This run uses the ASAP7 PDK with modified .lib files. The gates' delay, capacitance and power values were changed, so the results differ from those of the original ASAP7. The other PDK files (.lef, .gds, wire RC) are unchanged.

**config.mk**
```make
export PLATFORM = asap7
export DESIGN_NAME = serial_port
export DESIGN_NICKNAME = d
export VERILOG_FILES = /design/src/rtl/serial_port_pkg.sv /design/src/rtl/serial_rx_fsm.sv /design/src/rtl/serial_port.sv
export SDC_FILE = /design/constraint.sdc
export NUM_CORES = 1
export LEC_CHECK = 0
export ABC_AREA = 1
export BC_NLDM_LIB_FILES = /design/modified/asap7sc7p5t_AO_RVT_FF_nldm_211120.lib /design/modified/asap7sc7p5t_INVBUF_RVT_FF_nldm_220122.lib /design/modified/asap7sc7p5t_OA_RVT_FF_nldm_211120.lib /design/modified/asap7sc7p5t_SIMPLE_RVT_FF_nldm_211120.lib /design/modified/asap7sc7p5t_SEQ_RVT_FF_nldm_220123.lib
export BUFFER_PORTS_ARGS = -buffer_cell BUFx2_ASAP7_75t_R
export CAP_MARGIN = 20
export CORE_ASPECT_RATIO = 0.75
export CORE_MARGIN = 1.2
export CORE_UTILIZATION = 56
export CORNER = BC
export DETAILED_ROUTE_END_ITERATION = 10
export GPL_ROUTABILITY_DRIVEN = 1
export MAX_ROUTING_LAYER = M5
export PLACE_DENSITY = 0.74
export SLEW_MARGIN = 20
export SYNTH_ARGS = -nofsm -noshare
export SYNTH_HDL_FRONTEND = slang
export SYNTH_SLANG_ARGS = --single-unit
```
**constraint.sdc**
```tcl
# times in ps, capacitances in fF
create_clock -name clock -period 810 [get_ports clock]
set_clock_uncertainty 5 [all_clocks]
set_input_delay 202.5 -clock clock [delete_from_list [all_inputs] [get_ports clock]]
set_output_delay 202.5 -clock clock [all_outputs]
set_load 1 [all_outputs]
```
**src/rtl/serial_port_pkg.sv**
```systemverilog
// Shared SFR addresses, SCON bit positions and frame state codes for the
// mode-1 serial port.
package serial_port_pkg;

  localparam logic [7:0] SFR_SCON = 8'h98;
  localparam logic [7:0] SFR_SBUF = 8'h99;

  localparam int SCON_RI  = 0;
  localparam int SCON_TI  = 1;
  localparam int SCON_RB8 = 2;
  localparam int SCON_TB8 = 3;
  localparam int SCON_REN = 4;
  localparam int SCON_SM2 = 5;

  // Bit-addressable SCON occupies bit addresses 0x98..0x9F.
  localparam logic [4:0] SCON_BIT_BASE = 5'b10011;

  typedef enum logic [1:0] {
    ST_IDLE  = 2'd0,
    ST_START = 2'd1,
    ST_DATA  = 2'd2,
    ST_STOP  = 2'd3
  } frame_state_t;

  function automatic logic majority3(input logic a, input logic b, input logic c);
    return (a & b) | (a & c) | (b & c);
  endfunction

endpackage

```
**src/rtl/serial_rx_fsm.sv**
```systemverilog
// Mode-1 receiver: two-flop rxd synchroniser, 3-sample majority vote and
// the start/data/stop frame FSM. Reports a completed frame via a one-cycle load.
module serial_rx_fsm
  import serial_port_pkg::*;
(
  input  logic         clock,
  input  logic         reset,
  input  logic         se,
  input  logic         rxd,
  input  logic         ren,
  input  logic         ri,
  input  logic         sm2,
  output logic         load,
  output logic [7:0]   data,
  output logic         stop_bit,
  output frame_state_t state_dbg
);

  frame_state_t state, state_next;
  logic       rxd_s1, rxd_s2, rxd_prev;
  logic [3:0] cnt;
  logic [2:0] bit_idx;
  logic [7:0] shift;
  logic       s7, s8;
  logic       vote, fall, at9, at15;

  always_comb begin
    vote       = majority3(s7, s8, rxd_s2);
    fall       = rxd_prev & ~rxd_s2;
    at9        = se && (cnt == 4'd9);
    at15       = se && (cnt == 4'd15);
    state_next = state;
    load       = 1'b0;
    if (!ren) begin
      state_next = ST_IDLE;
    end else begin
      case (state)
        ST_IDLE:  if (fall) state_next = ST_START;
        ST_START: begin
          if (at9 && vote) state_next = ST_IDLE;
          else if (at15)   state_next = ST_DATA;
        end
        ST_DATA:  if (at15 && (bit_idx == 3'd7)) state_next = ST_STOP;
        ST_STOP: begin
          // Decide at count 9 and leave at once so a back-to-back start is seen.
          if (at9) begin
            state_next = ST_IDLE;
            load       = ~ri & (~sm2 | vote);
          end
        end
      endcase
    end
  end

  assign data      = shift;
  assign stop_bit  = vote;
  assign state_dbg = state;

  always_ff @(posedge clock) begin
    if (reset) begin
      rxd_s1   <= 1'b1;
      rxd_s2   <= 1'b1;
      rxd_prev <= 1'b1;
      state    <= ST_IDLE;
      cnt      <= 4'd0;
      bit_idx  <= 3'd0;
      shift    <= 8'd0;
      s7       <= 1'b0;
      s8       <= 1'b0;
    end else begin
      rxd_s1   <= rxd;
      rxd_s2   <= rxd_s1;
      rxd_prev <= rxd_s2;
      state    <= state_next;
      if (state == ST_IDLE || state_next == ST_IDLE) begin
        cnt     <= 4'd0;
        bit_idx <= 3'd0;
      end else if (se) begin
        cnt <= cnt + 4'd1;
        if (cnt == 4'd7) s7 <= rxd_s2;
        if (cnt == 4'd8) s8 <= rxd_s2;
        if (state == ST_DATA && cnt == 4'd9)  shift   <= {vote, shift[7:1]};
        if (state == ST_DATA && cnt == 4'd15) bit_idx <= bit_idx + 3'd1;
      end
    end
  end

endmodule

```
**src/rtl/serial_port.sv**
```systemverilog
// 8051 serial port, mode 1: SCON/SBUF SFRs, baud prescaler from the timer
// overflow, transmitter FSM, and the receiver sub-module.
module serial_port
  import serial_port_pkg::*;
(
  input  logic       clock,
  input  logic       reset,
  input  logic [7:0] wr_addr,
  input  logic [7:0] data_in,
  input  logic       wr,
  input  logic       wr_bit,
  input  logic       tick_in,
  input  logic       smod,
  input  logic       rxd,
  output logic       txd,
  output logic [7:0] scon,
  output logic [7:0] sbuf_rx,
  output logic       int_req
);

  frame_state_t tx_state, tx_next, rx_state;
  logic       half, se;
  logic [3:0] tx_cnt;
  logic [2:0] tx_bit;
  logic [7:0] tx_shift;
  logic       tx_armed, set_ti, tx_at15;
  logic       sbuf_wr, scon_byte_wr, scon_bit_wr;
  logic [7:0] scon_next, rx_data;
  logic       rx_load, rx_stop;

  assign se           = tick_in & (smod | half);
  assign sbuf_wr      = wr & ~wr_bit & (wr_addr == SFR_SBUF);
  assign scon_byte_wr = wr & ~wr_bit & (wr_addr == SFR_SCON);
  assign scon_bit_wr  = wr & wr_bit & (wr_addr[7:3] == SCON_BIT_BASE);
  assign int_req      = scon[SCON_TI] | scon[SCON_RI];

  always_comb begin
    tx_at15 = se && (tx_cnt == 4'd15);
    tx_next = tx_state;
    set_ti  = 1'b0;
    case (tx_state)
      ST_IDLE:  if (tx_armed && se) tx_next = ST_START;
      ST_START: if (tx_at15) tx_next = ST_DATA;
      ST_DATA: begin
        if (tx_at15 && (tx_bit == 3'd7)) begin
          tx_next = ST_STOP;
          set_ti  = 1'b1;
        end
      end
      ST_STOP:  if (tx_at15) tx_next = ST_IDLE;
    endcase
  end

  always_comb begin
    case (tx_state)
      ST_START: txd = 1'b0;
      ST_DATA:  txd = tx_shift[0];
      default:  txd = 1'b1;
    endcase
  end

  // Hardware flag sets are applied after software writes so they win.
  always_comb begin
    scon_next = scon;
    if (scon_byte_wr) scon_next = data_in;
    if (scon_bit_wr)  scon_next[wr_addr[2:0]] = data_in[0];
    if (set_ti)       scon_next[SCON_TI] = 1'b1;
    if (rx_load) begin
      scon_next[SCON_RI]  = 1'b1;
      scon_next[SCON_RB8] = rx_stop;
    end
  end

  always_ff @(posedge clock) begin
    if (reset) begin
      half     <= 1'b0;
      scon     <= 8'd0;
      sbuf_rx  <= 8'd0;
      tx_state <= ST_IDLE;
      tx_cnt   <= 4'd0;
      tx_bit   <= 3'd0;
      tx_shift <= 8'd0;
      tx_armed <= 1'b0;
    end else begin
      if (tick_in) half <= ~half;
      scon     <= scon_next;
      if (rx_load) sbuf_rx <= rx_data;
      tx_state <= tx_next;
      if (tx_state == ST_IDLE) begin
        tx_cnt <= 4'd0;
        tx_bit <= 3'd0;
        // A write landing on the cycle TX commits to START is dropped.
        if (tx_next == ST_START) begin
          tx_armed <= 1'b0;
        end else if (sbuf_wr) begin
          tx_shift <= data_in;
          tx_armed <= 1'b1;
        end
      end else if (se) begin
        tx_cnt <= tx_cnt + 4'd1;
        if (tx_state == ST_DATA && tx_cnt == 4'd15) begin
          tx_shift <= {1'b0, tx_shift[7:1]};
          tx_bit   <= tx_bit + 3'd1;
        end
      end
    end
  end

  serial_rx_fsm u_rx (
    .clock     (clock),
    .reset     (reset),
    .se        (se),
    .rxd       (rxd),
    .ren       (scon[SCON_REN]),
    .ri        (scon[SCON_RI]),
    .sm2       (scon[SCON_SM2]),
    .load      (rx_load),
    .data      (rx_data),
    .stop_bit  (rx_stop),
    .state_dbg (rx_state)
  );

endmodule
```
**asap7_excerpts/config.mk**
```make
# Some lines of asap7/config.mk
# The design's config.mk overrides what is set with ?=.
export DONT_USE_CELLS          = *x1p*_ASAP7* *xp*_ASAP7*
export DONT_USE_CELLS          += SDF* ICG*
export PLACE_DENSITY ?= 0.60
export MIN_ROUTING_LAYER       ?= M2
export MIN_CLK_ROUTING_LAYER   ?= M4
export MAX_ROUTING_LAYER       ?= M7
```
**asap7_excerpts/tech.lef**
```lef
# Some lines of asap7/lef/asap7_tech_1x_201209.lef
LAYER M2
  TYPE ROUTING ;
  DIRECTION HORIZONTAL ;
  WIDTH 0.018 ;
  PITCH 0.045 0.036 ;
END M2
LAYER M3
  TYPE ROUTING ;
  DIRECTION VERTICAL ;
  PITCH 0.036 ;
  WIDTH 0.018 ;
END M3
LAYER M4
  TYPE ROUTING ;
  DIRECTION HORIZONTAL ;
  PITCH 0.048 ;
  WIDTH 0.024 ;
END M4
LAYER M5
  TYPE ROUTING ;
  DIRECTION VERTICAL ;
  PITCH 0.048 ;
  WIDTH 0.024 ;
END M5
LAYER M6
  TYPE ROUTING ;
  DIRECTION HORIZONTAL ;
  PITCH 0.064 ;
  WIDTH 0.032 ;
END M6
LAYER M7
  TYPE ROUTING ;
  DIRECTION VERTICAL ;
  PITCH 0.064 ;
  WIDTH 0.032 ;
  TYPE ROUTING ;
  DIRECTION VERTICAL ;
END M7
# Some lines of asap7/lef/asap7sc7p5t_28_R_1x_220121a.lef
SITE asap7sc7p5t
  CLASS CORE ;
  SIZE 0.054 BY 0.270 ;
END asap7sc7p5t
```
**asap7_excerpts/setRC.tcl**
```tcl
# Some lines of asap7/setRC.tcl
# Resistance in kohm and capacitance in fF, per um of wire. Final timing uses extracted values instead.
set_layer_rc -layer M2 -resistance 4.62311E-02 -capacitance 1.84542E-01
set_layer_rc -layer M3 -resistance 3.63251E-02 -capacitance 1.53955E-01
set_layer_rc -layer M4 -resistance 2.03083E-02 -capacitance 1.89434E-01
set_layer_rc -layer M5 -resistance 1.93005E-02 -capacitance 1.71593E-01
set_layer_rc -layer M6 -resistance 1.18619E-02 -capacitance 1.76146E-01
set_layer_rc -layer M7 -resistance 1.25311E-02 -capacitance 1.47030E-01
set_wire_rc -signal -resistance 3.23151E-02 -capacitance 1.73323E-01
set_wire_rc -clock -resistance 5.13971E-02 -capacitance 1.44549E-01
```
**asap7_excerpts/modified/cells.lib**
```liberty
/* Modified .lib (not the original ASAP7 values) */
/* Excerpt of the modified library that the flow read. Cells: for some kinds of gate, the type with
   the most total area after synthesis of run 1. Some cells of the worst setup path after synthesis
   of run 1 are included. Delay tables are given for some arcs of that path, cut to the rows and
   columns near its slews and loads. Where several tables fit an arc's edges, the slowest sets its
   delay; tables that set no delay on this path are left out. The other tables are samples, cut to
   their first index points. Units and nominal conditions, the same in each file, are given once.
   Other cells, attributes and tables are omitted. */
/* /design/modified/asap7sc7p5t_AO_RVT_FF_nldm_211120.lib (modified) */
library (asap7sc7p5t_AO_RVT_FF_nldm_211120) {
  delay_model : table_lookup;
  capacitive_load_unit (1,ff);
  leakage_power_unit : "1pW";
  time_unit : "1ps";
  voltage_unit : "1V";
  nom_voltage : 0.77;
  lu_table_template (delay_template_7x7_x1) {
    variable_1 : input_net_transition;
    variable_2 : total_output_net_capacitance;
  }
  power_lut_template (power_template_7x7_x1) {
    variable_1 : input_transition_time;
    variable_2 : total_output_net_capacitance;
  }
  cell (AOI21x1_ASAP7_75t_R) {
    area : 0.11664;
    leakage_power () {
      value : 134.924;
    }
    pin (Y) {
      direction : output;
      function : "(!A1 * !B) + (!A2 * !B)";
      max_capacitance : 23.04;
      timing () {
        related_pin : "B";
        timing_sense : negative_unate;
        timing_type : combinational;
        when : "(A1 * !A2)";
        cell_rise (delay_template_7x7_x1) {
          index_1 ("5, 10, 20");
          index_2 ("0.36, 0.72, 1.44, 2.88, 5.76, 11.52, 23.04");
          values ( \
            "8.03033, 9.24058, 11.5538, 16.1394, 25.0945, 42.9385, 78.5207", \
            "9.82104, 11.0344, 13.3744, 17.9327, 26.9317, 44.7691, 80.378", \
            "12.3426, 13.962, 16.9027, 21.8158, 30.8554, 48.5855, 84.173" \
          );
        }
      }
      internal_power () {
        related_pin : "B";
        when : "(!A1 * !A2)";
        rise_power (power_template_7x7_x1) {
          index_1 ("5, 10, 20");
          index_2 ("0.36, 0.72, 1.44");
          values ( \
            "0.298816, 0.303215, 0.307788", \
            "0.293787, 0.296228, 0.300534", \
            "0.297693, 0.298566, 0.300133" \
          );
        }
      }
    }
    pin (A1) {
      direction : input;
      capacitance : 1.1654;
    }
    pin (A2) {
      direction : input;
      capacitance : 1.02438;
    }
    pin (B) {
      direction : input;
      capacitance : 1.16712;
    }
  }
}
/* /design/modified/asap7sc7p5t_INVBUF_RVT_FF_nldm_220122.lib (modified) */
library (asap7sc7p5t_INVBUF_RVT_FF_nldm_211120) {
  lu_table_template (delay_template_7x7_x1) {
    variable_1 : input_net_transition;
    variable_2 : total_output_net_capacitance;
  }
  cell (BUFx2_ASAP7_75t_R) {
    area : 0.0729;
    leakage_power () {
      value : 121.77;
    }
    pin (Y) {
      direction : output;
      function : "A";
      max_capacitance : 92.16;
    }
    pin (A) {
      direction : input;
      capacitance : 0.432782;
    }
  }
  cell (BUFx6f_ASAP7_75t_R) {
    area : 0.1458;
    pin (Y) {
      direction : output;
      function : "A";
      max_capacitance : 184.32;
      timing () {
        related_pin : "A";
        timing_sense : positive_unate;
        timing_type : combinational;
        cell_rise (delay_template_7x7_x1) {
          index_1 ("40, 80");
          index_2 ("5.76, 11.52, 23.04");
          values ( \
            "20.7264, 23.7543, 29.2323", \
            "25.3811, 28.5101, 33.9967" \
          );
        }
      }
    }
    pin (A) {
      direction : input;
      capacitance : 0.99987;
    }
  }
  cell (INVx1_ASAP7_75t_R) {
    area : 0.04374;
    leakage_power () {
      value : 42.4011;
    }
    pin (Y) {
      direction : output;
      function : "!A";
      max_capacitance : 46.08;
    }
    pin (A) {
      direction : input;
      capacitance : 0.690553;
    }
  }
  cell (INVx2_ASAP7_75t_R) {
    area : 0.05832;
    pin (Y) {
      direction : output;
      function : "!A";
      max_capacitance : 92.16;
      timing () {
        related_pin : "A";
        timing_sense : negative_unate;
        timing_type : combinational;
        cell_fall (delay_template_7x7_x1) {
          index_1 ("10, 20");
          index_2 ("1.44, 2.88");
          values ( \
            "8.04802, 11.0884", \
            "10.1201, 14.1777" \
          );
        }
      }
    }
    pin (A) {
      direction : input;
      capacitance : 1.33365;
    }
  }
}
/* /design/modified/asap7sc7p5t_OA_RVT_FF_nldm_211120.lib (modified) */
library (asap7sc7p5t_OA_RVT_FF_nldm_211120) {
  lu_table_template (delay_template_7x7_x1) {
    variable_1 : input_net_transition;
    variable_2 : total_output_net_capacitance;
  }
  power_lut_template (power_template_7x7_x1) {
    variable_1 : input_transition_time;
    variable_2 : total_output_net_capacitance;
  }
  cell (OAI21x1_ASAP7_75t_R) {
    area : 0.11664;
    leakage_power () {
      value : 133.699;
    }
    pin (Y) {
      direction : output;
      function : "(!A1 * !A2) + (!B)";
      max_capacitance : 46.08;
      timing () {
        related_pin : "A2";
        timing_sense : negative_unate;
        timing_type : combinational;
        cell_fall (delay_template_7x7_x1) {
          index_1 ("10, 20");
          index_2 ("0.72, 1.44");
          values ( \
            "7.32149, 8.9678", \
            "8.70018, 10.5604" \
          );
        }
      }
      internal_power () {
        related_pin : "B";
        when : "(!A1 * A2)";
        rise_power (power_template_7x7_x1) {
          index_1 ("5, 10, 20");
          index_2 ("0.72, 1.44, 2.88");
          values ( \
            "0.327282, 0.33361, 0.342412", \
            "0.3197, 0.323518, 0.331587", \
            "0.31979, 0.322688, 0.325708" \
          );
        }
      }
    }
    pin (A1) {
      direction : input;
      capacitance : 0.978976;
    }
    pin (A2) {
      direction : input;
      capacitance : 0.852347;
    }
    pin (B) {
      direction : input;
      capacitance : 1.08932;
    }
  }
}
/* /design/modified/asap7sc7p5t_SIMPLE_RVT_FF_nldm_211120.lib (modified) */
library (asap7sc7p5t_SIMPLE_RVT_FF_nldm_250407) {
  lu_table_template (delay_template_7x7) {
    variable_1 : input_net_transition;
    variable_2 : total_output_net_capacitance;
  }
  cell (AND2x4_ASAP7_75t_R) {
    area : 0.1458;
    pin (Y) {
      direction : output;
      function : "(A * B)";
      max_capacitance : 184.32;
      timing () {
        related_pin : "A";
        timing_sense : positive_unate;
        timing_type : combinational;
        cell_fall (delay_template_7x7) {
          index_1 ("5, 10, 20");
          index_2 ("2.88, 5.76, 11.52");
          values ( \
            "25.5467, 29.5404, 36.3724", \
            "28.587, 32.5816, 39.4176", \
            "34.4999, 38.4913, 45.3343" \
          );
        }
      }
    }
    pin (A) {
      direction : input;
      capacitance : 0.8575;
    }
    pin (B) {
      direction : input;
      capacitance : 0.826348;
    }
  }
  cell (AND3x1_ASAP7_75t_R) {
    area : 0.08748;
    cell_leakage_power : 121.872;
    leakage_power () {
      value : 121.872;
    }
    pin (Y) {
      direction : output;
      function : "(A * B * C)";
      max_capacitance : 46.08;
    }
    pin (A) {
      direction : input;
      capacitance : 0.496525;
    }
    pin (B) {
      direction : input;
      capacitance : 0.46546;
    }
    pin (C) {
      direction : input;
      capacitance : 0.490517;
    }
  }
  cell (MAJx2_ASAP7_75t_R) {
    area : 0.13122;
    cell_leakage_power : 135.031;
    leakage_power () {
      value : 135.031;
    }
    pin (Y) {
      direction : output;
      function : "(A * B) + (A * C) + (B * C)";
      max_capacitance : 92.16;
      timing () {
        related_pin : "A";
        timing_sense : positive_unate;
        timing_type : combinational;
        cell_rise (delay_template_7x7) {
          index_1 ("5, 10, 20");
          index_2 ("1.44, 2.88");
          values ( \
            "16.2434, 18.7565", \
            "17.6552, 20.1644", \
            "20.4478, 22.9495" \
          );
        }
      }
    }
    pin (A) {
      direction : input;
      capacitance : 0.59408;
    }
    pin (B) {
      direction : input;
      capacitance : 1.12563;
    }
    pin (C) {
      direction : input;
      capacitance : 0.969354;
    }
  }
  cell (NAND2x1_ASAP7_75t_R) {
    area : 0.08748;
    cell_leakage_power : 70.1019;
    leakage_power () {
      value : 70.1019;
    }
    pin (Y) {
      direction : output;
      function : "(!A) + (!B)";
      max_capacitance : 46.08;
      timing () {
        related_pin : "A";
        timing_sense : negative_unate;
        timing_type : combinational;
        cell_rise (delay_template_7x7) {
          index_1 ("5, 10, 20");
          index_2 ("0.72, 1.44, 2.88");
          values ( \
            "10.9345, 13.7577, 19.2455", \
            "13.2455, 16.0856, 21.6108", \
            "17.335, 20.7142, 26.4572" \
          );
        }
      }
    }
    pin (A) {
      direction : input;
      capacitance : 1.1653;
    }
    pin (B) {
      direction : input;
      capacitance : 1.16699;
    }
  }
  cell (NOR2x1_ASAP7_75t_R) {
    area : 0.08748;
    cell_leakage_power : 65.5982;
    leakage_power () {
      value : 65.5982;
    }
    pin (Y) {
      direction : output;
      function : "(!A * !B)";
      max_capacitance : 46.08;
    }
    pin (A) {
      direction : input;
      capacitance : 1.12212;
    }
    pin (B) {
      direction : input;
      capacitance : 1.13732;
    }
  }
  cell (NOR2x2_ASAP7_75t_R) {
    area : 0.1458;
    pin (Y) {
      direction : output;
      function : "(!A * !B)";
      max_capacitance : 92.16;
      timing () {
        related_pin : "A";
        timing_sense : negative_unate;
        timing_type : combinational;
        cell_rise (delay_template_7x7) {
          index_1 ("5, 10, 20");
          index_2 ("1.44, 2.88");
          values ( \
            "11.269, 14.4505", \
            "13.252, 16.5442", \
            "15.8126, 19.7507" \
          );
        }
      }
    }
    pin (A) {
      direction : input;
      capacitance : 2.17156;
    }
    pin (B) {
      direction : input;
      capacitance : 2.29338;
    }
  }
  cell (OR4x1_ASAP7_75t_R) {
    area : 0.10206;
    cell_leakage_power : 90.8258;
    leakage_power () {
      value : 90.8258;
    }
    pin (Y) {
      direction : output;
      function : "(A) + (B) + (C) + (D)";
      max_capacitance : 46.08;
      timing () {
        related_pin : "A";
        timing_sense : positive_unate;
        timing_type : combinational;
        cell_fall (delay_template_7x7) {
          index_1 ("5, 10, 20, 40");
          index_2 ("0.72, 1.44");
          values ( \
            "24.9548, 28.2609", \
            "26.1615, 29.4721", \
            "29.2719, 32.5664", \
            "34.8809, 38.2915" \
          );
        }
      }
    }
    pin (A) {
      direction : input;
      capacitance : 0.689777;
    }
    pin (B) {
      direction : input;
      capacitance : 0.644327;
    }
    pin (C) {
      direction : input;
      capacitance : 0.642951;
    }
    pin (D) {
      direction : input;
      capacitance : 0.661965;
    }
  }
  cell (XOR2x2_ASAP7_75t_R) {
    area : 0.16038;
    cell_leakage_power : 184.532;
    leakage_power () {
      value : 184.532;
    }
    pin (Y) {
      direction : output;
      function : "(A * !B) + (!A * B)";
      max_capacitance : 92.16;
      timing () {
        related_pin : "A";
        timing_sense : non_unate;
        timing_type : combinational;
        cell_rise (delay_template_7x7) {
          index_1 ("5, 10");
          index_2 ("1.44, 2.88");
          values ( \
            "23.2362, 25.8367", \
            "24.7122, 27.3169" \
          );
        }
      }
    }
    pin (A) {
      direction : input;
      capacitance : 1.07549;
    }
    pin (B) {
      direction : input;
      capacitance : 1.16828;
    }
  }
}
/* /design/modified/asap7sc7p5t_SEQ_RVT_FF_nldm_220123.lib (modified) */
library (asap7sc7p5t_SEQ_RVT_FF_nldm_220123) {
  lu_table_template (delay_template_7x7) {
    variable_1 : input_net_transition;
    variable_2 : total_output_net_capacitance;
  }
  power_lut_template (passive_power_template_7x1) {
    variable_1 : input_transition_time;
  }
  cell (DFFHQNx1_ASAP7_75t_R) {
    area : 0.2916;
    leakage_power () {
      value : 235.089;
    }
    pin (QN) {
      direction : output;
      function : "IQN";
      max_capacitance : 46.08;
      timing () {
        related_pin : "CLK";
        timing_sense : non_unate;
        timing_type : rising_edge;
        cell_rise (delay_template_7x7) {
          index_1 ("5, 10, 20");
          index_2 ("0.72, 1.44");
          values ( \
            "53.3327, 58.5962", \
            "55.8179, 61.0185", \
            "59.8689, 65.1355" \
          );
        }
      }
    }
    pin (CLK) {
      direction : input;
      capacitance : 0.579431;
      internal_power () {
        when : "(!D * !QN)";
        fall_power (passive_power_template_7x1) {
          index_1 ("5, 10");
          values ( \
            "0.642345, 0.63716" \
          );
        }
      }
    }
    pin (D) {
      direction : input;
      capacitance : 0.689698;
    }
    ff (IQN,IQNN) {
      clocked_on : "CLK";
      next_state : "!D";
    }
  }
}
```
Results with the modified .lib:
# Word level (Yosys, flattened, before mapping)
# Index checks and enable logic that the tools add are counted.
# Widths: inputs -> output; s select.
# op_classes
addsub	4
order_cmp	2
eq_ne	19
n_mux	33
bitwise	22
n_reduce_logical	27
# op_table
op	n
$mux 8	7
$mux 2	10
$eq 4x4->1 const B	4
$eq 8x8->1 const B	2
$pmux 2 s4	2
$and 1x1->1	11
$logic_and 1x1->1	11
$mux 1	11
$reduce_and 3->1	3
$add 4x1->4 const B	2
$bwmux 8	1
$eq 2x2->1 const B	4
$add 3x1->3 const B	2
$eq 2x1->1 const B	3
$eq 3x3->1 const B	2
$logic_not 2->1	3
$not 1->1	6
$reduce_and 2->1	3
$reduce_bool 2->1	3
$eq 5x5->1 const B	1
$or 1x1->1	5
$eq 4x3->1 const B	1
$lt 3x4->1 const B	1
$ne 2x2->1 const B	2
other kinds (6)	7
# totals
register_bits	57
input_bits	23
output_inout_bits	18
wordCells	124

# Longest topological paths before layout
# Gate-level depths: netlist of run 1.
# depth
ltp_word	11
mapped_depth	11
ltp_nobuf	10

# Modules after synthesis
# Synthesis of run 1 repeated with hierarchy kept, for this count alone.
# hier_totals
hier_cells	419
area_unflattened_um2	50.228
# by_module_without_submodules
mod	n_inst	cells_per_inst	area_each_um2	seq_area_each_um2
serial_port	1	274	32.047	10.206
serial_rx_fsm	1	145	18.181	6.415

# Least setup slack after synthesis of run 1
# Ideal clock, no wire load.
# synth_timing
kind	input port to flip-flop
startpoint	input port wr_addr[1]
endpoint	register tx_shift[5]
setup_ps	22.8
t_arrival_ps	386.4
setup_slack_ps	395.8
stages	10
path_buffers	2
path_cell_list	BUFx6f -> NOR2x2 -> INVx2 -> OR4x1 -> OR2x2 -> AND2x4 -> AOI21x1 -> BUFx6f -> OAI21x1 -> AOI21x1
# synth_between
elab_chain_len	4
# synth_lines
item	line_no	rtl
start: declaration	serial_port.sv:8	input logic [7:0] wr_addr,
$eq 8x8->1	serial_port.sv:32	assign sbuf_wr = wr & ~wr_bit & (wr_addr == SFR_SBUF);
$and 1x1->1	serial_port.sv:32	
$ne 2x2->1 (no line)	--	
$reduce_and 4->1 (no line)	--	
end signal: assignment	serial_port.sv:96	tx_shift <= data_in;
end signal: assignment	serial_port.sv:102	tx_shift <= {1'b0, tx_shift[7:1]};
end: declaration	serial_port.sv:25	logic [7:0] tx_shift;
# Every way passes these cells.
# A chain may end at the register's enable or synchronous reset.

# Worst setup path after layout of run 1
# layout_timing
startpoint	input port tick_in
endpoint	register u_rx.s7
# layout_between
elab_chain_len	10
elab_cells_between_ends	15
# layout_lines
item	line_no	rtl
start: declaration	serial_port.sv:12	input logic tick_in,
$and 1x1->1 *	serial_port.sv:31	assign se = tick_in & (smod | half);
$logic_and 1x1->1, on equally long branches	serial_rx_fsm.sv:31, serial_rx_fsm.sv:30	
$mux 2, or another cell as far along	serial_rx_fsm.sv:41	else if (at15) state_next = ST_DATA;
$mux 2, on equally long branches	serial_rx_fsm.sv:40, serial_rx_fsm.sv:43	
$pmux 2 s4	serial_rx_fsm.sv:37	case (state)
$mux 2	serial_rx_fsm.sv:34	if (!ren) begin
$logic_not 2->1	serial_rx_fsm.sv:75	if (state == ST_IDLE || state_next == ST_IDLE) begin
$logic_or 1x1->1	serial_rx_fsm.sv:75	
$not 1->1 (no line)	--	
$reduce_and 3->1 (no line) *	--	
end signal: assignment	serial_rx_fsm.sv:80	if (cnt == 4'd7) s7 <= rxd_s2;
end: declaration	serial_rx_fsm.sv:24	logic s7, s8;
# Every way passes the cells marked *; elsewhere a longest branch is shown, timed or not.

# The excerpt's cells in the synthesized netlist of run 1
# synth_cell_usage
cell_type	n	area_um2
DFFHQNx1	57	16.621
OAI21x1	33	3.849
AOI21x1	27	3.149
INVx1	71	3.106
NAND2x1	24	2.100
NOR2x1	24	2.100
OR4x1	15	1.531
AND3x1	13	1.137
BUFx2	10	0.729
BUFx6f	4	0.583
NOR2x2	4	0.583
INVx2	9	0.525
XOR2x2	3	0.481
AND2x4	1	0.146
MAJx2	1	0.131
types not in the excerpt (19)	83	9.827
all cells	379	46.598

# Worst setup path after synthesis of run 1, arc by arc
# Ideal clock, no wire load.
# synth_path_start
kind	input port to flip-flop
port_arrival_ps	202.5
# synth_arcs
cell_type	arc	edge_in_out	in_slew_ps	load_cap_fF	cell_delay_ps	t_out_ps
BUFx6f	A -> Y	fall -> fall	0.0	6.20	11.9	214.4
NOR2x2	A -> Y	fall -> rise	8.7	2.50	15.1	229.6
INVx2	A -> Y	rise -> fall	18.3	1.35	9.5	239.1
OR4x1	A -> Y	fall -> fall	11.0	0.60	25.9	265.0
OR2x2	B -> Y	fall -> fall	10.8	2.01	21.8	286.8
AND2x4	A -> Y	fall -> fall	11.0	1.16	26.8	313.6
AOI21x1	B -> Y	fall -> rise	9.3	6.11	27.7	341.4
BUFx6f	A -> Y	rise -> rise	49.0	10.90	24.5	365.9
OAI21x1	A2 -> Y	rise -> fall	15.5	1.16	9.2	375.0
AOI21x1	B -> Y	fall -> rise	11.5	0.69	11.4	386.4
# synth_capture
t_arrival_ps	386.4
t_required_ps	782.2
setup_slack_ps	395.8

Results with the modified .lib:
==> results.yml, run 1 <==
outcome:
  run_status: "finished, final reports clean"
routing:
  drtIter0Drc: 31
  route.antenna.remaining_nets: 0
  drt_pre_antenna_iters: 3
  wl_um: 778
  viasPerCell: 6.651
  route.detailed.drc: 0
  route.vias.total: 3159
  routedWlPerCell_um: 1.638
floorplanning:
  coreArea_um2: 79.20
  die-height_um: 10.30
  pin_count: 41
  fp.dieArea_um2: 133.2
  dieWidth_um: 12.93
  floorplan.rows: 28
  effective_utilization_at_floorplan_pct: 58.84
layout:
  fill_cells: 412
  final_core_utilization_pct: 64.40
  finish.net_count: 437
  antennaDiodeCount: 0
  mostFrequentLayoutCell: "INVx1"
  mostFrequentLayoutCells: "INVx1 (71), DFFHQNx1 (57), BUFx2 (49), OAI21x1 (33), AOI21x1 (27)"
  layout-area-overhead-vs-synth_pct: 9.448
  layout-drive-gt1-share_pct: 27.68
sta:
  finalMaxSlewViolations: 0
  final-setup-viol-count: 0
  setup_total_negative_slack_ps: 0
  slew-limit-headroom_pct: 69.83
  hold_slack_ps: 47.34
  setup_repair_after_global_routing_missed_its_margin: "false"
  final_cycle_share_pct: 55.82
  worst-slew-pin-transition_ps: 96.54
  period_needed_ps: 452.1
  finalHoldViolations: 0
  maximum_operating_frequency_mhz: 2212
worst_setup_path:
  worstSetupEndpointType: "register"
  setup.worst_path.class: "primary input to register"
  critical_path.max_stage_delay_ps: 51
  path_cells: "BUFx2, OAI21x1, OR3x1, OAI21x1, NOR2x1, OA31x2, INVx2, OAI21x1, AOI21x1"
  crit_fanout: 15
  worst_ep_arrival_time_ps: 472
  crit_path_required_time_ps: 829
  crit_path_slowest_cell: "INVx2"
  critical_path.most_common_cell: "OAI21x1"
  cp-start-kind: "primary input"
clock_network:
  cts_max_path_buffers: 2
  cts_repair_resize_count: 0
  cts_inserted_buffers: 9
  cts_root_buf: "BUFx2"
  post_cts_hold_buffer_count: 0
  insertion_delay_ps: 45
  htree_levels: 3
  cts.repair_timing.setup_buffer_count: 0
  clk_pin_slew_worst_paths_ps: 25
  tritoncts: "done"
  clock_sink_count: 57
global_route:
  grt.total_usage_pct: 9.670
  grt_pass1_vias: 2932
  global_route_wire_length_before_repair_mm: 1.307
  grt.overflow.total: 0
  largest_net_degree_at_the_start_of_global_routing: 33
placement:
  io_buffer_count: 40
  dpl.hpwl_um: 583.9
  gpl.final_weighted_congestion: 0.5767
synthesis:
  yosys_warnings: 1
  netlist.top_cell.by_area: "DFFHQNx1"
  synth.net_count: 402
  synth.top_cell.area_share_pct: 35.67
  syn_area_per_cell_um2: 0.1229
  syn_std_cell_area_um2: 46.60
  netlist_instances: 379
  post_synth_top_flop: "DFFHQNx1"
  async_flop_share_pct: 0
  synth.distinct_cells: 34
  synth.area.top_cells: "DFFHQNx1 (36%), OAI21x1 (8.3%), AOI21x1 (6.8%)"
  synthesis_stage_register_bit_count: 57
  yosysSeqAreaShare_pct: 35.67
power:
  leakage_component_of_the_power_nw: 45.06
  vdd_drop_max_uv: 1236
  power.total_mw: 0.1788
  power.density_cell_area_nw_per_um2: 3506
job:
  timing.max_cap.violations: 0
hold_path:
  min-delay-path-class: "register to register"
==> per-layer routing <==
metal | up-vias | track usage (%) | wire length [µm]
M7 | - | - | 0
M6 | 0 | - | 0
M5 | 0 | 2.157 | 24
M4 | 28 | 3.365 | 66
M3 | 147 | 12.73 | 337
M2 | 1683 | 18.41 | 350
M1 | 1301 | - | -
==> Yosys cell counts (all sizes together) (2+ instances only) <==
cell     n
OA211    2
OR4     17
OAI22    4
AOI211   3
AND2     3
DFFHQN  57
OR2      6
OA21    23
OR5      2
XOR2     3
INV     80
XNOR2    2
AND3    13
NAND2   26
NAND3   10
AO21    15
AOI21   27
OR3      3
NOR2    28
BUF     18
OAI21   33
==> final timing paths <==
| path | cells past startpoint | end | from | slack [ps] |
|---|---|---|---|---|
| hold reg to reg | 1 | u_rx.rxd_s2 | u_rx.rxd_s1 | 47 |
| hold / removal | 1 | u_rx.rxd_s2 | u_rx.rxd_s1 | 47 |
| setup / recovery | 9 | u_rx.s7 | tick_in | 358 |
| setup reg to reg | 9 | u_rx.s7 | half | 450 |
==> critical path, delay by kind of cell <==
| kind | cells | cell delay [ps] |
|---|---|---|
| AO/OA/AOI/OAI | 5 | 128 |
| AND/OR/NAND/NOR | 2 | 67 |
| buffers and inverters | 2 | 65 |
==> power by group <==
part           total [mW]  leakage, nW  internal [mW]  switching [mW]
clock network      0.0732         1.42         0.0249          0.0482
registers          0.0933         14.5         0.0930        0.000253
logic              0.0124         29.1        0.00454         0.00784
total               0.179         45.1          0.122          0.0563
==> final cells by class <==
cell class | instances | area, µm² | area share (%)
clock inverters | 6 | 0.5540 | 1.086
well taps | 56 | 1.633 | 3.202
clock buffers | 10 | 0.8894 | 1.744
flip-flops and latches | 57 | 16.62 | 32.59
inverters | 80 | 3.630 | 7.118
repair buffers | 42 | 3.237 | 6.346
multi-input cells | 224 | 24.44 | 47.91
==> metrics by stage <==
step / instance area [µm²] / setup slack [ps] / instances
final: 51.00 / 357.9 / 475
after global routing: 51.00 / 351.6 / 475
after detailed placement: 49.32 / 316.4 / 458
after CTS: 50.77 / 362.2 / 474
after global placement: 49.32 / 322.8 / 458
after floorplan: 46.60 / 395.8 / 379
==> cell families after synthesis <==
family	after synthesis	synth area share, %
simple gates	109	23.78
flops	57	35.67
compound gates	109	26.66
buf+inv	98	11.89
xor+xnor	5	1.721
fa+ha+maj	1	0.2816
==> flip-flops by register name (all words and copies together), names as in the netlist <==
register and cells:
half 1, sbuf_rx 8, scon 8, tx_armed 1, tx_bit 3, tx_cnt 4
tx_shift 8, tx_state 2, u_rx.bit_idx 3, u_rx.cnt 4, u_rx.data 8, u_rx.rxd_prev 1
u_rx.rxd_s1 1, u_rx.rxd_s2 1, u_rx.s7 1, u_rx.s8 1, u_rx.state_dbg 2
Note: power is estimated with default switching activity, not from simulation.
==> run 2: changes to the inputs <==
--- a/config.mk
+++ b/config.mk
@@ -11,7 +11,7 @@
 export CAP_MARGIN = 20
 export CORE_ASPECT_RATIO = 0.75
 export CORE_MARGIN = 1.2
-export CORE_UTILIZATION = 56
+export CORE_UTILIZATION = 53
 export CORNER = BC
 export DETAILED_ROUTE_END_ITERATION = 10
 export GPL_ROUTABILITY_DRIVEN = 1
==> constraint.sdc (replaced) <==
# times in ps, capacitances in fF
create_clock -name clock -period 380 [get_ports clock]
set_clock_uncertainty 5 [all_clocks]
set_input_delay 95 -clock clock [delete_from_list [all_inputs] [get_ports clock]]
set_output_delay 95 -clock clock [all_outputs]
set_load 1 [all_outputs]
Results with the modified .lib:
==> run 2 against run 1 <==
Compared with the run above: utilization down 2.7 points; power up 140%; flip-flop and latch count unchanged; cell count up 0.84%; sequential power up 110%; critical path depth down 1; die area up 4.5%; first-iteration DRC count up 150%; design area up 1.7%; critical endpoint is now u_rx.data[6].
==> results.yml, run 2 (synthesis gave the netlist of run 1 again) <==
clock_network:
  cts.repair_timing.setup_buffer_count: 0
  cts_repair_resize_count: 0
  post_cts_hold_buffer_count: 0
  cts_root_buf: "BUFx4"
  tritoncts: "done"
  clock_sink_count: 57
  insertion_delay_ps: 45
  clk_pin_slew_worst_paths_ps: 17
  cts_max_path_buffers: 2
  cts_inserted_buffers: 9
  htree_levels: 3
worst_setup_path:
  crit_fanout: 10
  critical_path.startpoint: "u_rx.state_dbg[1]"
  critical_path.max_stage_delay_ps: 79
  crit_family: "simple AND/OR/NAND/NOR gates"
  worstSetupEndpointType: "register"
  cp-start-kind: "register"
  crit_path_required_time_ps: 401
  crit_buf_inv: 2
  worst_r2r_endpoint: "u_rx.data[6]"
  crit_path_slowest_cell: "DFFHQNx1"
  setup.worst_path.class: "register to register"
  r2r_setup_slack_ps: 64
  rr_startpoint: "u_rx.state_dbg[1]"
  path_cells: "INVx2, NAND2x1, OR4x1, OAI21x1, OA31x2, BUFx3, NAND3x1, AOI21x1"
  cp-endpoint: "u_rx.data[6]"
  worst_ep_arrival_time_ps: 337
  crit_cells: 8
  r2r_cells: 8
layout:
  layoutNonFillerInstCount: 479
  final_core_utilization_pct: 61.65
  antennaDiodeCount: 0
  mostFrequentLayoutCell: "INVx1"
  layout-drive-gt1-share_pct: 28.03
  finish.net_count: 440
  layout-area-overhead-vs-synth_pct: 11.33
  mostFrequentLayoutCells: "INVx1 (71), DFFHQNx1 (57), BUFx2 (40), OAI21x1 (33), AOI21x1 (27)"
routing:
  route.antenna.remaining_nets: 0
  wl_m4_um: 62
  drt_pre_antenna_iters: 3
  wirelength_m2_um: 354
  wl_um: 791
  drtIter0Drc: 76
  route.vias.total: 3069
  viasPerCell: 6.407
  routedWlPerCell_um: 1.651
  m3_wirelength_um: 341
  route.detailed.drc: 0
placement:
  io_buffer_count: 40
  dpl.hpwl_um: 602.5
  number_of_placed_instances_taps_included: 464
  gpl.final_weighted_congestion: 0.5866
floorplanning:
  die-height_um: 10.52
  coreArea_um2: 84.14
  effective_utilization_at_floorplan_pct: 55.38
  dieWidth_um: 13.23
  fp.dieArea_um2: 139.1
  pin_count: 41
  floorplan.rows: 29
sta:
  finalHoldViolations: 0
  finalMaxSlewViolations: 0
  final_cycle_share_pct: 83.14
  maximum_operating_frequency_mhz: 3165
  period_needed_ps: 315.9
  worst-slew-pin-transition_ps: 87.01
  setup_total_negative_slack_ps: 0
  final-setup-viol-count: 0
  setup_repair_after_global_routing_missed_its_margin: "false"
  slew-limit-headroom_pct: 72.81
power:
  seq_power_share_pct: 45.7
  switching_share_pct: 26.09
  p_comb_share_pct: 6.1
  power.total_mw: 0.4365
  leakage_component_of_the_power_nw: 46.33
  portion_of_total_power_attributed_to_the_clock_network_pct: 48.2
  power.density_cell_area_nw_per_um2: 8414
  internal_power_mw: 0.3225
  net-switching-power_mw: 0.1139
  vdd_drop_max_uv: 2646
global_route:
  grt_pass1_vias: 3031
  grt.overflow.total: 0
  largest_net_degree_at_the_start_of_global_routing: 33
  grt.total_usage_pct: 9.720
  global_route_wire_length_before_repair_mm: 1.353
outcome:
  run_status: "finished, final reports clean"
hold_path:
  min-delay-path-class: "register to register"
job:
  timing.max_cap.violations: 0
## run 2: cell count changes in the layout (fill, tap and decap cells not counted), sizes merged
cell,change
INV,-3
BUF,+5
## run 2: worst min-delay path by stage
stage | depth (start not counted) | to | from | slack, ps
3_3_place_gp | 1 | u_rx.rxd_s2 | u_rx.rxd_s1 | 45
3_5_place_dp | 1 | u_rx.rxd_s2 | u_rx.rxd_s1 | 45
5_1_grt | 1 | u_rx.rxd_s2 | u_rx.rxd_s1 | 46
2_1_floorplan | 1 | u_rx.rxd_s2 | u_rx.rxd_s1 | 44
4_1_cts | 1 | u_rx.rxd_s2 | u_rx.rxd_s1 | 45
6_report | 1 | u_rx.rxd_s2 | u_rx.rxd_s1 | 45
## run 2: metal layers
layer | share of wire (%) | global-route usage, % | up-vias
M1 | - | - | 1306
M2 | 45 | 17.82 | 1612
M3 | 43 | 12.99 | 119
M4 | 7.8 | 3.153 | 32
M5 | 4.0 | 2.849 | 0
M6 | 0 | - | 0
M7 | 0 | - | -
## run 2: area by class of cell
cell class | count | area (µm²)
Multi-Input combinational cell | 224 | 24.44
Tap cell | 58 | 1.691
Clock inverter | 3 | 0.2624
Inverter | 80 | 3.630
Clock buffer | 12 | 1.881
Timing Repair Buffer | 45 | 3.353
Sequential cell | 57 | 16.62
Fill cell | 448 | 32.27
## run 2: power groups by stage
stage / combinational (mW) / clock, mW / sequential, mW
after floorplan: 0.0200 / 0 / 0.207
after global placement: 0.0265 / 0 / 0.207
after detailed placement: 0.0268 / 0 / 0.207
after CTS: 0.0268 / 0.212 / 0.200
after global routing: 0.0281 / 0.220 / 0.199
final: 0.0267 / 0.210 / 0.200
## run 2: metrics by stage
stage	area (µm²)	setup slack (ps)	hold slack [ps]
final	51.88	64.07	45.36
after global placement	49.73	61.35	45.16
after floorplan	46.60	73.28	44.15
after global routing	51.88	56.21	46.37
after CTS	51.88	66.23	45.20
after detailed placement	49.73	55.08	45.04
==> run 3: changes to the inputs <==
--- a/config.mk
+++ b/config.mk
@@ -11,7 +11,7 @@
 export CAP_MARGIN = 20
 export CORE_ASPECT_RATIO = 0.75
 export CORE_MARGIN = 1.2
-export CORE_UTILIZATION = 53
+export CORE_UTILIZATION = 56
 export CORNER = BC
 export DETAILED_ROUTE_END_ITERATION = 10
 export GPL_ROUTABILITY_DRIVEN = 1
==> constraint.sdc (replaced) <==
# times in ps, capacitances in fF
create_clock -name clock -period 300 [get_ports clock]
set_clock_uncertainty 5 [all_clocks]
set_input_delay 75 -clock clock [delete_from_list [all_inputs] [get_ports clock]]
set_output_delay 75 -clock clock [all_outputs]
set_load 1 [all_outputs]
Results with the modified .lib:
==> run 3 against run 2 <==
Compared with the run above: design area is 2.3% higher; critical path depth rose by 1; global-route usage up 0.092 points; via count grew 3.9%; die area is 4.3% lower; non-clock buffer count grew 17; maximum frequency increased by 10%; largest cell class unchanged; count of clock-buffer cells in the layout decreased by 1.
==> results.yml, run 3 (synthesis gave the netlist of run 1 again) <==
outcome:
  run_status: "finished, final reports clean"
routing:
  route.vias.total: 3189
  wl_um: 786
  drtIter0Drc: 38
  routedWlPerCell_um: 1.588
  route.detailed.drc: 0
  route.antenna.remaining_nets: 0
  drt_pre_antenna_iters: 3
  viasPerCell: 6.442
floorplanning:
  coreArea_um2: 79.20
  effective_utilization_at_floorplan_pct: 58.84
  dieWidth_um: 12.93
  die-height_um: 10.30
  fp.dieArea_um2: 133.2
  pin_count: 41
  floorplan.rows: 28
clock_network:
  cts_inserted_buffers: 9
  insertion_delay_ps: 45
  htree_levels: 3
  tritoncts: "done"
  clock_sink_count: 57
  cts_root_buf: "BUFx2"
  cts_max_path_buffers: 2
  clk_pin_slew_worst_paths_ps: 29
power:
  power.density_cell_area_nw_per_um2: 9551
  leakage_component_of_the_power_nw: 49.23
  vdd_drop_max_uv: 4328
worst_setup_path:
  crit_buf_inv: 2
  path_cells: "INVx2, NAND2x1, OR3x2, OAI21x1, NOR2x1, OA31x2, INVx5, OAI21x1, AOI21x1"
  worst_ep_arrival_time_ps: 306
  critical_path.max_stage_delay_ps: 69
  crit_path_required_time_ps: 320
  setup.worst_path.class: "register to register"
  crit_path_slowest_cell: "DFFHQNx1"
  critical_path.startpoint: "u_rx.cnt[3]"
  crit_family: "simple AND/OR/NAND/NOR gates"
  crit_fanout: 10
  worstSetupEndpointType: "register"
  critical_path.most_common_cell: "OAI21x1"
  rr_startpoint: "u_rx.cnt[3]"
  cp-start-kind: "register"
placement:
  detailedPlace.worstSlack_ps: -1.096
  gpl.final_weighted_congestion: 0.5889
  io_buffer_count: 40
  dpl.hpwl_um: 614.9
  number_of_placed_instances_taps_included: 477
global_route:
  grt.total_usage_pct: 9.812
  global_route_wire_length_before_repair_mm: 1.335
  grt.overflow.total: 0
  grt_pass1_vias: 2986
  largest_net_degree_at_the_start_of_global_routing: 33
layout:
  mostFrequentLayoutCells: "INVx1 (71), DFFHQNx1 (57), BUFx2 (49), OAI21x1 (33), AOI21x1 (27)"
  layout-area-overhead-vs-synth_pct: 13.89
  layoutNonFillerInstCount: 495
  layout-drive-gt1-share_pct: 31.21
  antennaDiodeCount: 0
  finish.net_count: 457
  mostFrequentLayoutCell: "INVx1"
  final_core_utilization_pct: 67.01
sta:
  final_cycle_share_pct: 95.42
  slew-limit-headroom_pct: 76.36
  worst-slew-pin-transition_ps: 75.65
  timing.final.ws_setup_ps: 13.75
  final-setup-viol-count: 0
  maximum_operating_frequency_mhz: 3493
  setup_total_negative_slack_ps: 0
  setup_repair_after_global_routing_missed_its_margin: "false"
  finalMaxSlewViolations: 0
  period_needed_ps: 286.3
  finalHoldViolations: 0
job:
  timing.max_cap.violations: 0
hold_path:
  min-delay-start: "rxd"
  min-delay-path-class: "primary input to register"
==> run 3: stage by stage <==
step | hold slack [ps] | cell area (µm²) | total power [mW]
CTS | 28.88 | 52.85 | 0.5089
floorplan | 44.15 | 46.60 | 0.2873
finish | 30.22 | 53.07 | 0.5069
detailed placement | 47.29 | 51.16 | 0.2971
global route | 27.07 | 53.07 | 0.5201
global placement | 44.71 | 51.16 | 0.2969
==> run 3: worst paths after layout <==
check,to,cells after the start,slack (ps)
setup / recovery,u_rx.data[7],9,14
hold / removal,u_rx.rxd_s1,2,30
setup reg to reg,u_rx.data[7],9,14
hold reg to reg,u_rx.rxd_s2,1,48
==> run 3: worst reg2reg max path, stage by stage, from the launching register on <==
cell and delay (ps):
DFFHQNx1 69, INVx2 19, NAND2x1 18, OR3x2 38, OAI21x1 16, NOR2x1 22
OA31x2 34, INVx5 23, OAI21x1 13, AOI21x1 11
==> run 3: cell type report <==
type	count	area (µm²)
Tap cell	56	1.633
Clock buffer	11	1.210
Clock inverter	5	0.4666
Inverter	80	3.674
Fill cell	426	26.13
Multi-Input combinational cell	224	24.45
Sequential cell	57	16.62
Timing Repair Buffer	62	5.016
==> run 3: report_power, final <==
part	switching [mW]	internal, mW
combinational	0.0213	0.0137
clock	0.129	0.0908
sequential	0.000686	0.251
total	0.151	0.356
==> run 3: routing by layer <==
metal | share of wire (%) | vias to the layer above | global-route usage [%] | routed length (µm)
M1 | - | 1341 | - | -
M2 | 45 | 1674 | 18.98 | 356
M3 | 43 | 149 | 12.64 | 335
M4 | 8.7 | 25 | 3.516 | 68
M5 | 3.2 | 0 | 2.157 | 25
M6 | 0 | 0 | - | 0
M7 | 0 | - | - | 0
==> run 3: repair_timing <==
| item | CTS | global route |
|---|---|---|
| cloned | 0 | 0 |
| hold buffers | 0 | 0 |
| gates resized for setup | 1 | 3 |
| setup endpoints to repair | 10 | 14 |
| pin swaps | 0 | 1 |
| setup buffers | 0 | 2 |
